<file path="src/rtl/fp_pkg.sv">
// Shared IEEE-754 single-precision field definitions and FSM state encoding
// for the sequential subtractor.
package fp_pkg;

  localparam int EXP_W  = 8;
  localparam int FRAC_W = 23;
  localparam int MANT_W = 24;
  localparam logic [EXP_W-1:0] EXP_MAX = 8'd255;

  localparam logic [31:0] QNAN    = 32'h7FC0_0000;
  localparam logic [31:0] POS_INF = 32'h7F80_0000;
  localparam logic [31:0] NEG_INF = 32'hFF80_0000;

  typedef struct packed {
    logic              sign;
    logic [EXP_W-1:0]  exp;
    logic [FRAC_W-1:0] frac;
  } fp_t;

  typedef enum logic [2:0] {IDLE, ALIGN, ARITH, NORM, DONE} state_t;

  // Operands are already flushed, so exp==0 always means an exact zero.
  function automatic logic [MANT_W-1:0] mant_of(input fp_t v);
    return (v.exp == '0) ? '0 : {1'b1, v.frac};
  endfunction

endpackage

</file>
<file path="src/rtl/fp_classify.sv">
// Combinational classification of one IEEE single operand.
module fp_classify
  import fp_pkg::*;
(
  input  fp_t  op,
  output logic is_zero,
  output logic is_inf,
  output logic is_nan,
  output logic is_denorm
);

  assign is_zero   = (op.exp == '0) && (op.frac == '0);
  assign is_denorm = (op.exp == '0) && (op.frac != '0);
  assign is_inf    = (op.exp == EXP_MAX) && (op.frac == '0);
  assign is_nan    = (op.exp == EXP_MAX) && (op.frac != '0);

endmodule

</file>
<file path="src/rtl/fp_sub_seq.sv">
// Multi-cycle IEEE single subtractor (diff = a - b), truncating, denormals
// flushed to zero, one operation in flight over valid/ready handshakes.
module fp_sub_seq
  import fp_pkg::*;
#(
  parameter logic [31:0] NAN_VALUE   = 32'h7FC0_0000,
  parameter int unsigned ALIGN_LIMIT = 25
) (
  input  logic        clk,
  input  logic        rst_n,
  input  logic        in_valid,
  output logic        in_ready,
  input  logic [31:0] a,
  input  logic [31:0] b,
  output logic        out_valid,
  input  logic        out_ready,
  output logic [31:0] diff,
  output logic        busy
);

  state_t      state_reg, state_next;
  fp_t         a_reg, a_next, b_reg, b_next;
  logic        sign_reg, sign_next;
  logic [7:0]  exp_reg, exp_next;
  logic [23:0] mant_l_reg, mant_l_next, mant_s_reg, mant_s_next;
  logic        eff_add_reg, eff_add_next;
  logic [24:0] mant_reg, mant_next;
  logic [31:0] diff_reg, diff_next;

  fp_t  ops [2];
  fp_t  flushed [2];
  logic [1:0] zero_flag, inf_flag, nan_flag, denorm_flag;

  assign ops[0] = a;
  assign ops[1] = b;

  for (genvar gi = 0; gi < 2; gi++) begin : g_cls
    fp_classify u_cls (
      .op        (ops[gi]),
      .is_zero   (zero_flag[gi]),
      .is_inf    (inf_flag[gi]),
      .is_nan    (nan_flag[gi]),
      .is_denorm (denorm_flag[gi])
    );
    assign flushed[gi] = (zero_flag[gi] || denorm_flag[gi]) ?
                         {ops[gi].sign, 31'd0} : ops[gi];
  end

  // Alignment helpers: magnitude compare picks a on ties.
  logic        a_big;
  logic [7:0]  exp_gap;
  logic [23:0] mant_small, mant_aligned;
  logic [7:0]  exp_up, exp_dn;

  assign a_big        = {a_reg.exp, a_reg.frac} >= {b_reg.exp, b_reg.frac};
  assign exp_gap      = a_big ? (a_reg.exp - b_reg.exp) : (b_reg.exp - a_reg.exp);
  assign mant_small   = a_big ? mant_of(b_reg) : mant_of(a_reg);
  assign mant_aligned = (32'(exp_gap) >= ALIGN_LIMIT) ? 24'd0 : (mant_small >> exp_gap);
  assign exp_up       = exp_reg + 8'd1;
  assign exp_dn       = exp_reg - 8'd1;

  always_ff @(posedge clk) begin
    if (!rst_n) begin
      state_reg   <= IDLE;
      a_reg       <= '0;
      b_reg       <= '0;
      sign_reg    <= 1'b0;
      exp_reg     <= '0;
      mant_l_reg  <= '0;
      mant_s_reg  <= '0;
      eff_add_reg <= 1'b0;
      mant_reg    <= '0;
      diff_reg    <= '0;
    end else begin
      state_reg   <= state_next;
      a_reg       <= a_next;
      b_reg       <= b_next;
      sign_reg    <= sign_next;
      exp_reg     <= exp_next;
      mant_l_reg  <= mant_l_next;
      mant_s_reg  <= mant_s_next;
      eff_add_reg <= eff_add_next;
      mant_reg    <= mant_next;
      diff_reg    <= diff_next;
    end
  end

  always_comb begin
    state_next   = state_reg;
    a_next       = a_reg;
    b_next       = b_reg;
    sign_next    = sign_reg;
    exp_next     = exp_reg;
    mant_l_next  = mant_l_reg;
    mant_s_next  = mant_s_reg;
    eff_add_next = eff_add_reg;
    mant_next    = mant_reg;
    diff_next    = diff_reg;

    case (state_reg)
      IDLE: begin
        if (in_valid) begin
          state_next = DONE;
          if (nan_flag != 2'b00) begin
            diff_next = NAN_VALUE;
          end else if (inf_flag == 2'b11 && a[31] == b[31]) begin
            diff_next = NAN_VALUE;
          end else if (inf_flag[0]) begin
            diff_next = a;
          end else if (inf_flag[1]) begin
            diff_next = {~b[31], b[30:0]};
          end else if (flushed[0].exp == '0 && flushed[1].exp == '0) begin
            diff_next = {a[31] & ~b[31], 31'd0};
          end else begin
            a_next     = flushed[0];
            b_next     = flushed[1];
            state_next = ALIGN;
          end
        end
      end
      ALIGN: begin
        // Subtraction is an add of b with its sign inverted.
        sign_next    = a_big ? a_reg.sign : ~b_reg.sign;
        exp_next     = a_big ? a_reg.exp : b_reg.exp;
        mant_l_next  = a_big ? mant_of(a_reg) : mant_of(b_reg);
        mant_s_next  = mant_aligned;
        eff_add_next = (a_reg.sign == ~b_reg.sign);
        state_next   = ARITH;
      end
      ARITH: begin
        mant_next  = eff_add_reg ? ({1'b0, mant_l_reg} + {1'b0, mant_s_reg})
                                 : ({1'b0, mant_l_reg} - {1'b0, mant_s_reg});
        state_next = NORM;
      end
      NORM: begin
        if (mant_reg[24]) begin
          mant_next = mant_reg >> 1;
          exp_next  = exp_up;
          if (exp_up == EXP_MAX) begin
            diff_next  = sign_reg ? NEG_INF : POS_INF;
            state_next = DONE;
          end
        end else if (mant_reg == '0) begin
          diff_next  = '0;
          state_next = DONE;
        end else if (mant_reg[23]) begin
          diff_next  = {sign_reg, exp_reg, mant_reg[22:0]};
          state_next = DONE;
        end else if (exp_dn == '0) begin
          diff_next  = {sign_reg, 31'd0};
          state_next = DONE;
        end else begin
          mant_next = mant_reg << 1;
          exp_next  = exp_dn;
        end
      end
      DONE: begin
        if (out_ready) state_next = IDLE;
      end
      default: state_next = IDLE;
    endcase
  end

  assign in_ready  = (state_reg == IDLE);
  assign busy      = (state_reg != IDLE);
  assign out_valid = (state_reg == DONE);
  assign diff      = diff_reg;

endmodule
</file>
<file path="config.mk">
export PLATFORM = ihp-sg13g2
export DESIGN_NAME = fp_sub_seq
export DESIGN_NICKNAME = d
export VERILOG_FILES = /design/src/rtl/fp_pkg.sv /design/src/rtl/fp_classify.sv /design/src/rtl/fp_sub_seq.sv
export SDC_FILE = /design/constraint.sdc
export NUM_CORES = 1
export LEC_CHECK = 0
export BUFFER_PORTS_ARGS = -buffer_cell sg13g2_buf_2
export CAP_MARGIN = 20
export CORE_AREA = 18 18 307 310
export CTS_BUF_LIST = sg13g2_buf_2 sg13g2_buf_4 sg13g2_buf_8
export DETAILED_ROUTE_END_ITERATION = 16
export DIE_AREA = 0 0 325 328
export PLACE_DENSITY = 0.53
export SYNTH_ARGS = -nofsm -noshare
export SYNTH_HDL_FRONTEND = slang
export SYNTH_SLANG_ARGS = --single-unit
</file>
<file path="constraint.sdc">
create_clock -name clk -period 4.8 [get_ports clk]
set_input_delay 0 -clock clk [delete_from_list [all_inputs] [get_ports clk]]
set_output_delay 0 -clock clk [all_outputs]
set_load 0.01 [all_outputs]
</file>
==> flow_results.org, run 1 <==
** Worst setup path
- Crit path launch type :: flop
- Maximum fanout encountered on the critical timing path :: 8
- The worst setup path is captured at a flop.
- Start-to-end type of the worst setup path :: flop to flop
- Data on the critical path arrives at its endpoint at 3.55 ns.
- Required @ worst endpoint :: 5.01 ns
- Depth of the worst register-to-register path :: 17

** Synth
- Yosys reg bits :: 182
- Synthesis instantiated 40 different standard cells from the library.
- Post-synthesis area per instance :: 13.2 sq um
- Flip-flop cell with the highest count after synthesis :: dfrbpq_1
- For this run, the number of Yosys warnings is 1.
- Number of standard cells after synthesis :: 2005
- Sequential elements use 33.8% of the synthesized area.
- Cell area after technology mapping :: 26400 sq um

** Clocking
- No sink is reached through more buffers than the 3 on the longest clock path.
- Clock root buffer :: buf_8
- In this run, CTS created clock tree buffers numbering 49.
- TritonCTS clock tree :: built
- Once the clock tree was built, the setup fixing pass inserted 0 buffers.
- Sink count of the clock tree :: 182
- Clock-pin slew was measured on the worst setup and hold paths at 0.03 ns.
- Number of gates resized after cts :: 0
- Skew-Pair Late Insertion Delay :: 0.34 ns
- H-tree levels :: 5

** Final layout
- Layout Cell Area excl Fill :: 29600 sq um
- Proportion of layout cells with a drive suffix above 1 :: 7.56%
- Multi-input logic area :: 14600 sq um
- Compared with the post-synthesis result, the final layout area differs by 12.2%.
- Final cell utilization of the core :: 35.3%
- In the final layout, flip-flops and latches occupy 8920 sq um.
- Number of fill cells in the layout :: 5580
- The repair_antennas step left the layout with diodes totalling 0.
- Final layout net count :: 2335
- Excluding fillers, the count of instances in the completed layout stands at 2275.

** STA
- Clock skew on the completed layout was measured at 0.0222 ns.
- Based on the critical path, the design can be clocked at up to 0.300 GHz.
- The max-fanout violation count is 1.
- Setup-failing EPs final :: 0
- Fin Setup TNS :: 0 ns
- At the pin with the least slew margin, the transition time is 0.605 ns.
- Final critical path time including I/O delays and setup :: 3.34 ns
- The final hold violation count is 0.
- Fin crit share :: 69.5%
- Hold timing on the final database bottoms out at a slack of 0.237 ns.
- Max-slew headroom :: 75.9%
- Number of pins exceeding their max-slew limit in the final report :: 0
- Smallest setup slack after layout :: 1.46 ns
- Setup repair after global routing missed its margin :: false

** Routing
- Number of iterations in the first detailed-routing pass :: 5
- Routed via count divided by cell count :: 6.40
- First DRT Iteration DRCs :: 919
- Final routed DRC violation total :: 0
- Summed over all layers, the routed wires come to 64.1 mm.
- Detail-routed net length per standard cell :: 28.2 microns
- The routed layout has 14600 vias.
- Antenna violation net count after detailed routing :: 0

** Die
- Die outline height :: 328 microns
- The floorplan step defined a core boundary enclosing 84000 sq um.
- For this design the top-level I/O count stands at 103.
- The floorplan step defined a die boundary enclosing 107000 sq um.
- In this run the horizontal extent of the chip is 325 microns.
- Number of core rows :: 77
- The design received a total of 0 well taps at floorplan.
- Effective utilization at floorplan :: 31.4%

** Global routing
- Vias in the first global route :: 14900
- The initial antenna violation count was 0.
- Entering global routing, the biggest net connects 17 pins.
- Global-route wire length before repair :: 99.7 mm
- Global route total overflow :: 0
- Global routing consumed, over all layers together, 7.85% of the routing resources.

** Power and ir drop
- The design draws 5.79 mW.
- VDD sags by at most 4.35 mV.
- Pwr dens :: 195 nW/um^2
- Leak :: 3510 nW

** Worst hold path
- In this run the worst hold path is classified as input pin to flop.
- The worst hold path passes through 4 cells.

** Placed design
- OpenSTA, run right after detailed placement, puts the worst setup slack at 1.51 ns.
- Summed over all nets, the half-perimeter wirelength after detailed placement is 50.6 mm.
- Placed cell areas :: 27300 sq um
- Number of cells in the design after placement :: 2149
- The congestion estimate from routability-driven global placement came to 0.539.
- In this run the tool buffered the top-level ports with 102 buffer cells.

** Run status
- Violations in the final reports :: fanout limit
- Result of the run :: finished with violations

** Job
- Number of maximum-capacitance violations :: 0
## cell type report
type | instances | share of cell area, %
Multi-Input combinational cell | 1459 | 49.4
Sequential cell | 182 | 30.1
Timing Repair Buffer | 335 | 10.9
Tie cell | 182 | 4.46
Clock buffer | 49 | 3.90
Inverter | 58 | 1.08
Clock inverter | 10 | 0.184
## repair_timing
item	CTS	global route
endpoints found under the setup margin	0	0
hold endpoints to repair	68	1
hold buffers	66	1
## layout by cell type, fill, tap and decap left out, types with 4 or more instances in the layout
| master | netlist | layout |
|---|---|---|
| or4_1 | 6 | 6 |
| dlygate4sd3_1 | 0 | 67 |
| a21o_1 | 34 | 34 |
| a221oi_1 | 55 | 55 |
| nor3_1 | 50 | 50 |
| or3_1 | 11 | 11 |
| and3_1 | 14 | 14 |
| mux4_1 | 7 | 7 |
| nor2_1 | 168 | 168 |
| nand3b_1 | 7 | 7 |
| dfrbpq_1 | 182 | 182 |
| buf_2 | 40 | 102 |
| buf_1 | 241 | 166 |
| tiehi | 1 | 182 |
| and2_1 | 32 | 32 |
| a22oi_1 | 104 | 104 |
| buf_8 | 8 | 49 |
| mux2_1 | 51 | 51 |
| xor2_1 | 18 | 18 |
| a21oi_1 | 209 | 209 |
| o21ai_1 | 157 | 157 |
| a21oi_2 | 4 | 4 |
| and4_1 | 5 | 5 |
| xnor2_1 | 58 | 58 |
| nand4_1 | 22 | 22 |
| or2_1 | 22 | 22 |
| nand2b_1 | 48 | 48 |
| nor4_1 | 35 | 35 |
| nand3_1 | 78 | 78 |
| nand2_1 | 207 | 207 |
| inv_1 | 56 | 66 |
| nor2b_1 | 42 | 42 |
## cells by family (layout without fill, tap and decap cells)
family                 after synthesis  count (layout)  share of synthesized area, %
other                                1             182                        0.0275
multiplexers                        58              58                          4.51
AND/OR/NAND/NOR                    762             762                          25.0
buffers and inverters              363             452                          10.8
XOR/XNOR                            76              76                          4.18
flip-flops                         182             182                          33.8
AO/OA/AOI/OAI                      563             563                          21.7
## report_power, final
part / total (mW) / switching, mW / internal, mW
Combinational: 2.19 / 1.31 / 0.881
Clock: 1.23 / 0.475 / 0.754
Sequential: 2.36 / 0.130 / 2.23
## routing by layer
layer / vias up / routed length (microns) / GRT usage, %
Metal1: 7392 / - / -
Metal2: 6736 / 31100 / 18.3
Metal3: 409 / 30300 / 13.3
Metal4: 16 / 2620 / 0.350
Metal5: - / 53 / 0
## path summary, 6_finish.rpt
check | endpoint | startpoint | slack, ns
setup reg to reg | mant_s_reg[4]$_SDFFE_PN0P_ | b_reg[1]$_SDFFE_PN0P_ | 1.46
hold / removal | a_reg[13]$_SDFFE_PN0P_ | a[13] | 0.24
setup / recovery | mant_s_reg[4]$_SDFFE_PN0P_ | b_reg[1]$_SDFFE_PN0P_ | 1.46
hold reg to reg | diff[15]$_SDFFE_PN0P_ | diff[15]$_SDFFE_PN0P_ | 0.32
## synth_stat cells (5+ instances only)
| cell | instances | area share, % |
|---|---|---|
| nand2_1 | 207 | 5.7 |
| buf_8 | 8 | 0.71 |
| nor4_1 | 35 | 1.4 |
| a221oi_1 | 55 | 3.0 |
| xnor2_1 | 58 | 3.2 |
| nand3b_1 | 7 | 0.34 |
| or3_1 | 11 | 0.53 |
| and3_1 | 14 | 0.67 |
| nor2_1 | 168 | 4.6 |
| inv_1 | 56 | 1.2 |
| dfrbpq_1 | 182 | 34 |
| buf_1 | 241 | 6.6 |
| buf_2 | 40 | 1.4 |
| nor2b_1 | 42 | 1.4 |
| o21ai_1 | 157 | 5.4 |
| mux2_1 | 51 | 3.5 |
| a21o_1 | 34 | 1.6 |
| nand2b_1 | 48 | 1.6 |
| nand4_1 | 22 | 0.91 |
| xor2_1 | 18 | 0.99 |
| nand3_1 | 78 | 2.7 |
| and4_1 | 5 | 0.27 |
| or2_1 | 22 | 0.76 |
| or4_1 | 6 | 0.33 |
| and2_1 | 32 | 1.1 |
| a21oi_1 | 209 | 7.2 |
| mux4_1 | 7 | 1.0 |
| buf_4 | 16 | 0.88 |
| a22oi_1 | 104 | 4.3 |
| nor3_1 | 50 | 1.7 |
## worst max-delay path, cell delays in order (launching register included)
cell and delay (ns):
dfrbpq_1 0.20, nand2b_1 0.10, a21oi_1 0.09, o21ai_1 0.08, a221oi_1 0.14, o21ai_1 0.10
a221oi_1 0.27, o21ai_1 0.15, a21oi_1 0.27, o21ai_1 0.14, a221oi_1 0.52, buf_1 0.32
buf_1 0.25, mux2_1 0.21, mux2_1 0.12, nor3_1 0.09, a21oi_1 0.06, o21ai_1 0.10
No activity file was read; power rests on OpenSTA's default activity.
==> run 2, diff against run 1 <==
ABC_AREA = 1   (was not set)
CORE_AREA = 18 18 291 294   (was 18 18 307 310)
DIE_AREA = 0 0 309 312   (was 0 0 325 328)
PLACE_DENSITY = 0.55   (was 0.53)
clock period = 2.99 ns   (was 4.8 ns; I/O delays follow)
==> run 2 against run 1 <==
  * The flow still finishes with violations (fanout limit)
  * Die area down 9.6%
  * Area after synthesis is 11% lower
  * First-iteration DRC count fell by 11%
  * Count of clock-buffer cells in the layout is the same
  * Non-clock buffer count is 36 higher
  * Register-to-register slack lost 1.4 ns
  * Wire length is 8.4% lower
  * Clock skew down 0.013 ns
  * Worst hold slack got worse by 0.12 ns
  * Worst setup slack worse by 1.4 ns
  * Global-route usage is essentially flat
  * Flip-flop and latch count unchanged
  * Critical endpoint is now mant_reg[24]$_SDFFE_PN0P_
  * Largest cell class unchanged
==> flow_results.org, run 2 <==
** Final layout
- The number of antenna diodes is 0 (unchanged).
- The flip-flop and latch area came to 8930 sq um (was 8920 sq um).
- Number of fill cells in the layout :: 4932 (was 5580)
- The most common cell after layout, fill and taps aside is nand2_1 (was a21oi_1).
- Synthesis-to-layout area growth :: 20.8% (was 12.2%)
- Multi-input logic area :: 12300 sq um (was 14600 sq um)
- The number of standard cells in the layout, taps in and fillers out was 2322 (was 2275).
- The number of nets in the layout was 2382 (was 2335).
- Proportion of layout cells with a drive suffix above 1 :: 11.2% (was 7.56%)
- Commonest non-fill, non-tap cells in the layout :: nand2_1, a21oi_1, inv_1 (was a21oi_1, nand2_1, dfrbpq_1, tiehi, nor2_1)

** Worst setup path
- The maximum fanout along the worst path came to 4 (was 8).
- Slowest cell on crit path :: dfrbpq_2 (was a221oi_1)
- The type of element launching the critical path was a flop (unchanged).
- The kind of capture point of the worst setup path is a flop (unchanged).
- Most common cell on crit path :: nand2_2 (was o21ai_1)
- Start-to-end type of the worst setup path :: flop to flop (unchanged)
- The worst path buffer plus inverter count is 0 (was 2).
- The category of cells accounting for the largest share of critical-path delay was simple AND/OR/NAND/NOR gates (was compound AO/OA/AOI/OAI gates).
- The data arrival at the endpoint of the critical path came to 3.07 ns (was 3.55 ns).
- The delay contributed by the slowest stage of the critical path is 0.18 ns (was 0.52 ns).
- Required @ worst endpoint :: 3.18 ns (was 5.01 ns)

** Die
- Area of the placeable core :: 74200 sq um (was 84000 sq um)
- Number of core rows :: 72 (was 77)
- Top Ports :: 103 (unchanged)
- Die width :: 309 microns (was 325 microns)
- Die outline height :: 312 microns (was 328 microns)
- The number of well taps is 0 (unchanged).
- Die area :: 96400 sq um (was 107000 sq um)
- The initial core utilization came to 31.7% (was 31.4%).

** Global routing
- Maximum number of pins on one net before global-route repair :: 17 (unchanged)
- The total routing resource utilization after global routing was 7.85% (about the same).
- The initial antenna violation count is 0 (unchanged).
- The number of global-route vias before repair is 13800 (was 14900).
- Global route total overflow :: 0 (unchanged)
- The global-route wire length before repair was 90.4 mm (was 99.7 mm).

** Synth
- The largest family of logic cells by synthesized area is simple AND/OR/NAND/NOR gates (unchanged).
- Post-synthesis area per instance :: 12.6 sq um (was 13.2 sq um)
- Register area share after synthesis :: 37.9% (was 33.8%)
- Parity-gate share of the synthesized area counting xor and xnor cells :: 2.77% (was 4.18%)
- The count of warnings emitted by yosys was 1 (unchanged).
- Simple-gate share of the synthesized area :: 29.2% (was 25.0%)
- Ranking of synthesized cells by area: dfrbpq_1, a21oi_1, nand2_1 (was dfrbpq_1, a21oi_1, buf_1).
- The top cell type by total area after synthesis was dfrbpq_1 (unchanged).
- Cell area after technology mapping :: 23500 sq um (was 26400 sq um)
- The post-synthesis instance total came to 1874 (was 2005).
- Most frequent cell after synthesis :: nand2_1 (was buf_1)
- Synth unique cells :: 38 (was 40)
- The prevailing post-synth register cell was dfrbpq_1 (unchanged).
- Portion of netlist area occupied by mux cells :: 0.0771% (was 4.51%)
- Area share of the largest cell type after synthesis :: 37.9% (was 33.8%)
- Yosys reg bits :: 182 (unchanged)
- Top post-synthesis cells by count: nand2_1, a21oi_1, inv_1, dfrbpq_1, nor2_1 (was buf_1, a21oi_1, nand2_1, dfrbpq_1, nor2_1).
- Complex-gate fraction of the synthesized area :: 19.7% (was 21.7%)

** Routing
- The highest routed metal layer was Metal4 (was Metal5).
- Amount of wire on Metal3 after detailed routing :: 27.8 mm (was 30.3 mm)
- The routed wirelength normalized by instance count is 25.3 microns (was 28.2 microns).
- Antenna violation net count after detailed routing :: 0 (unchanged)
- The via total after detailed routing is 13900 (was 14600).
- The number of iterations in the first detailed-routing pass came to 5 (unchanged).
- The post-detailed-routing wire length was 58.7 mm (was 64.1 mm).
- The sum of routed wire segments on Metal2 is 28.7 mm (was 31.1 mm).
- Routed via count divided by cell count :: 5.97 (was 6.40)
- Final routed DRC violation total :: 0 (unchanged)
- The Metal4 wirelength from detailed routing was 2.15 mm (was 2.62 mm).
- First DRT Iteration DRCs :: 814 (was 919)

** Clocking
- TritonCTS clock tree :: built (unchanged)
- The clock latency of the later-clocked register in the worst-skew pair is 0.32 ns (was 0.34 ns).
- Clock buffer depth :: 3 (unchanged)
- The clock transition at the registers of the reported paths was 0.03 ns (about the same).
- H-tree levels :: 5 (unchanged)
- The count of clock tree sinks came to 182 (unchanged).
- CTS buffer count :: 49 (unchanged)
- The clock root buffer was buf_8 (unchanged).

** Run status
- Result of the run :: finished with violations (unchanged)
- Violations in the final reports :: fanout limit (unchanged)

** STA
- The worst setup skew after layout is 0.00915 ns (was 0.0222 ns).
- Highest clock rate :: 0.347 GHz (was 0.300 GHz)
- Final number of hold-violating endpoints :: 0 (unchanged)
- The max-fanout violation count was 1 (unchanged).
- Final critical path time including I/O delays and setup :: 2.88 ns (was 3.34 ns)
- Max-slew headroom :: 81.4% (was 75.9%)
- The share of the clock period used by the worst path was 96.4% (was 69.5%).
- Setup repair after global routing missed its margin :: true (was false)
- Actual transition at the worst max-transition pin :: 0.467 ns (was 0.605 ns)
- The total of endpoints with negative setup slack in the final report came to 0 (unchanged).
- The final-report max-slew violation count was 0 (unchanged).

** Placed design
- Gpl congestion :: 0.536 (was 0.539)
- The number of buffer cells added on primary ports came to 102 (unchanged).
- Number of cells in the design after placement :: 2158 (was 2149)
- The detailed placer's ending HPWL came to 46.9 mm (was 50.6 mm).

** Worst hold path
- The path class of the lowest-slack min-delay path was input pin to flop (unchanged).

** Job
- The max-capacitance violation count is 0 (unchanged).
run 2: layout make-up:
cell class	instances	area share, %
multi-input cells	1326	43.2
flip-flops and latches	182	31.4
repair buffers	371	12.5
tie cells	182	4.64
clock buffers	49	4.06
inverters	202	3.96
clock inverters	10	0.191
run 2: worst reg2reg max path, delay by kind of cell, from the launching register on:
family / cells / stage delay [ns]
AOI/OAI and AO/OA: 1 / 0.07
xor gates and xnor gates: 1 / 0.14
DFF: 1 / 0.18
and+or+nand+nor: 29 / 2.38
run 2: worst paths after layout:
check / start / end / slack [ns] / cells past startpoint
worst max-delay path: mant_s_reg[1]$_SDFFE_PN0P_ / mant_reg[24]$_SDFFE_PN0P_ / 0.11 / 31
worst min-delay path: in_valid / a_reg[31]$_SDFFE_PN0P_ / 0.12 / 4
worst max register to register: mant_s_reg[1]$_SDFFE_PN0P_ / mant_reg[24]$_SDFFE_PN0P_ / 0.11 / 31
worst min register to register: diff[28]$_SDFFE_PN0P_ / diff[28]$_SDFFE_PN0P_ / 0.28 / 2
run 2: per-layer routing:
layer   global-route usage, %  vias to the layer above
Metal2                   18.2                     6353
Metal5                      0                        -
Metal1                      -                     7142
Metal3                   13.5                      358
Metal4                 0.0868                        0
run 2: stage by stage:
stage	util, %	setup WS (ns)	setup TNS (ns)	hold WS [ns]	instance area, sq um
detailed placement	34.6	0.0914	0	0.199	25700
global route	38.3	-0.107	-0.408	0.111	28400
finish	38.3	0.106	0	0.119	28400
floorplan	-	0.406	0	0.123	24900
global placement	34.6	0.141	0	0.201	25700
CTS	37.7	0.0524	0	0.0755	27900
run 2: logic make-up after synthesis:
| kind of cell | Yosys count |
|---|---|
| simple gates | 816 |
| compound gates | 464 |
| buf+inv | 365 |
| flops | 182 |
| xor+xnor | 45 |
| mux | 1 |
| other cells | 1 |
run 2: what timing repair did:
| item | CTS | global route |
|---|---|---|
| hold buffers | 66 | 0 |
| setup buffers | 0 | 39 |
| resized for setup | 0 | 63 |
| setup endpoints to repair | 0 | 29 |
| hold endpoints to repair | 69 | 0 |
Power of run 2 is not shown: default switching activity piles up to over one toggle a cycle in this logic, so the estimate is an artifact.
==> run 3, diff against run 2 <==
RECOVER_POWER = 50   (was not set)
==> run 3 against run 2 <==
  * The flow still finishes with violations (fanout limit)
  * Flip-flop and latch count is the same
  * First-iteration DRC count shrank 2.1%
  * Non-clock buffer count is the same
  * Utilization shrank 0.098 points
  * Sequential share of layout area grew 0.080 points
  * Clock skew shrank 0.00060 ns
  * Register-to-register slack is essentially flat
  * Critical endpoint unchanged
  * Largest cell class unchanged
==> flow_results.org, run 3 (same netlist as run 2, synthesis figures left out) <==
** Run status
- Result of the run :: finished with violations (unchanged)
- Violations in the final reports :: fanout limit (unchanged)

** Global routing
- GR Util All Layers :: 7.85% (unchanged)
- The initial antenna violation count was 0 (unchanged).
- The number of global-route vias before repair is 13800 (unchanged).
- Maximum number of pins on one net before global-route repair :: 17 (unchanged)
- The global-route wire length before repair came to 90.4 mm (unchanged).
- Global route total overflow :: 0 (unchanged)

** Clocking
- H-tree levels :: 5 (unchanged)
- The CTS tree is built (unchanged).
- The clock transition at the registers of the reported paths is 0.03 ns (about the same).
- The count of clock tree sinks is 182 (unchanged).
- Clock root buffer :: buf_8 (unchanged)
- The maximum clock path buffer count came to 3 (unchanged).
- CTS buffer count :: 49 (unchanged)
- The clock latency of the later-clocked register in the worst-skew pair came to 0.32 ns (about the same).

** Final layout
- Proportion of layout cells with a drive suffix above 1 :: 9.47% (was 11.2%)
- The number of standard cells in the layout, taps in and fillers out is 2322 (unchanged).
- The relative area change from synthesis to final layout was 20.5% (was 20.8%).
- The count of filler cells inserted in the layout came to 4938 (was 4932).
- Most common cell after layout, fill and taps aside :: nand2_1 (unchanged)
- The flip-flop and latch area is 8930 sq um (unchanged).
- The area of the multi-input gates came to 12300 sq um (about the same).
- The number of nets in the layout is 2382 (unchanged).
- Commonest non-fill, non-tap cells in the layout: nand2_1, a21oi_1, buf_1 (was nand2_1, a21oi_1, inv_1).
- Antenna diode count :: 0 (unchanged)

** STA
- Worst clock skew :: 0.00855 ns (was 0.00915 ns)
- Setup repair after global routing missed its margin :: true (unchanged)
- Final critical path time including I/O delays and setup :: 2.88 ns (about the same)
- The share of the clock period used by the worst path came to 96.3% (was 96.4%).
- The total of endpoints with negative setup slack in the final report was 0 (unchanged).
- Final number of hold-violating endpoints :: 0 (unchanged)
- Highest clock rate :: 0.347 GHz (about the same)
- The max-fanout violation count is 1 (unchanged).
- Actual transition at the worst max-transition pin :: 0.465 ns (was 0.467 ns)
- Max-slew headroom :: 81.4% (about the same)
- Number of pins exceeding their max-slew limit in the final report :: 0 (unchanged)

** Die
- Area of the placeable core :: 74200 sq um (unchanged)
- Top Ports :: 103 (unchanged)
- Die area :: 96400 sq um (unchanged)
- The row count was 72 (unchanged).
- Effective utilization at floorplan :: 31.7% (unchanged)
- Tap cell instance count :: 0 (unchanged)
- Die outline height :: 312 microns (unchanged)
- Die width :: 309 microns (unchanged)

** Worst setup path
- Required @ worst endpoint :: 3.18 ns (about the same)
- Worst setup startpoint :: mant_s_reg[1]$_SDFFE_PN0P_ (unchanged)
- The cell at the slowest stage of the critical path is dfrbpq_2 (unchanged).
- The data arrival at the endpoint of the critical path came to 3.07 ns (about the same).
- Crit path launch type :: flop (unchanged)
- The source of the worst register-to-register timing path is mant_s_reg[1]$_SDFFE_PN0P_ (unchanged).
- Crit end category :: flop (unchanged)
- The cell count of the worst reg-to-reg path is 31 (unchanged).
- The library cell appearing most often on the critical path is nand2_2 (unchanged).
- The delay contributed by the slowest stage of the critical path came to 0.18 ns (about the same).
- The maximum fanout along the worst path was 4 (unchanged).
- Start-to-end type of the worst setup path :: flop to flop (unchanged)

** Routing
- The number of DRC markers after the initial detailed-route iteration came to 797 (was 814).
- The remaining routing DRC violations was 0 (unchanged).
- The number of iterations in the first detailed-routing pass is 4 (was 5).
- The routed wirelength normalized by instance count came to 25.2 microns (was 25.3 microns).
- Via Count :: 13900 (about the same)
- Wire length reported by the detailed router :: 58.6 mm (was 58.7 mm)
- Antenna violation net count after detailed routing :: 0 (unchanged)
- The via density per instance came to 5.97 (about the same).

** Placed design
- The detailed placer's ending HPWL is 46.9 mm (unchanged).
- The final weighted congestion in routability-driven placement is 0.536 (unchanged).
- Number of buffers added on ports :: 102 (unchanged)
- The cell count after placement was 2158 (unchanged).

** Worst hold path
- The worst min-delay path startpoint is in_valid (unchanged).
- Type of the tightest min-delay check :: input pin to flop (unchanged)
- Number of cells traversed by the worst hold path :: 6 (was 4)

** Job
- Number of maximum-capacitance violations :: 0 (unchanged)
-- run 3: layout make-up --
class	instances	area share (%)
Clock buffer	49	4.07
Clock inverter	10	0.192
Sequential cell	182	31.5
Inverter	202	3.96
Tie cell	182	4.66
Multi-Input combinational cell	1326	43.3
Timing Repair Buffer	371	12.3
-- run 3: path summary, 6_finish.rpt --
path	endpoint	slack [ns]
max	mant_reg[24]$_SDFFE_PN0P_	0.11
min	state_reg[1]$_SDFFE_PN0P_	0.12
max reg2reg	mant_reg[24]$_SDFFE_PN0P_	0.11
min reg2reg	diff[28]$_SDFFE_PN0P_	0.28
-- run 3: metrics by stage --
step                TNS [ns]  area, sq um  hold slack (ns)  utilization (%)  setup WS [ns]
floorplan                  0        24900            0.123                -          0.406
finish                     0        28400            0.119             38.2          0.109
global placement           0        25700            0.201             34.6          0.141
global route          -0.564        28400            0.111             38.2         -0.107
CTS                        0        27900           0.0755             37.7         0.0524
detailed placement         0        25700            0.199             34.6         0.0914
-- run 3: routing by layer --
layer,wire length (microns),track usage (%),vias to the layer above
Metal3,27700,13.5,367
Metal5,9,0,-
Metal1,-,-,7142
Metal4,2290,0.0868,4
Metal2,28600,18.2,6338
-- run 3: what timing repair did --
item / 4_1_cts / 5_1_grt
setup buffers: 0 / 39
hold buffers: 66 / 0
hold endpoints to repair: 69 / 0
endpoints found under the setup margin: 0 / 29
resized for setup: 0 / 63
-- run 3: worst max-delay path, delay by kind of cell, from the launching register on --
family,cells,cell delay (ns)
xor gates and xnor gates,1,0.14
and+or+nand+nor,29,2.37
AOI/OAI and AO/OA,1,0.07
DFF,1,0.18
Power of run 3 is left out for the same reason.
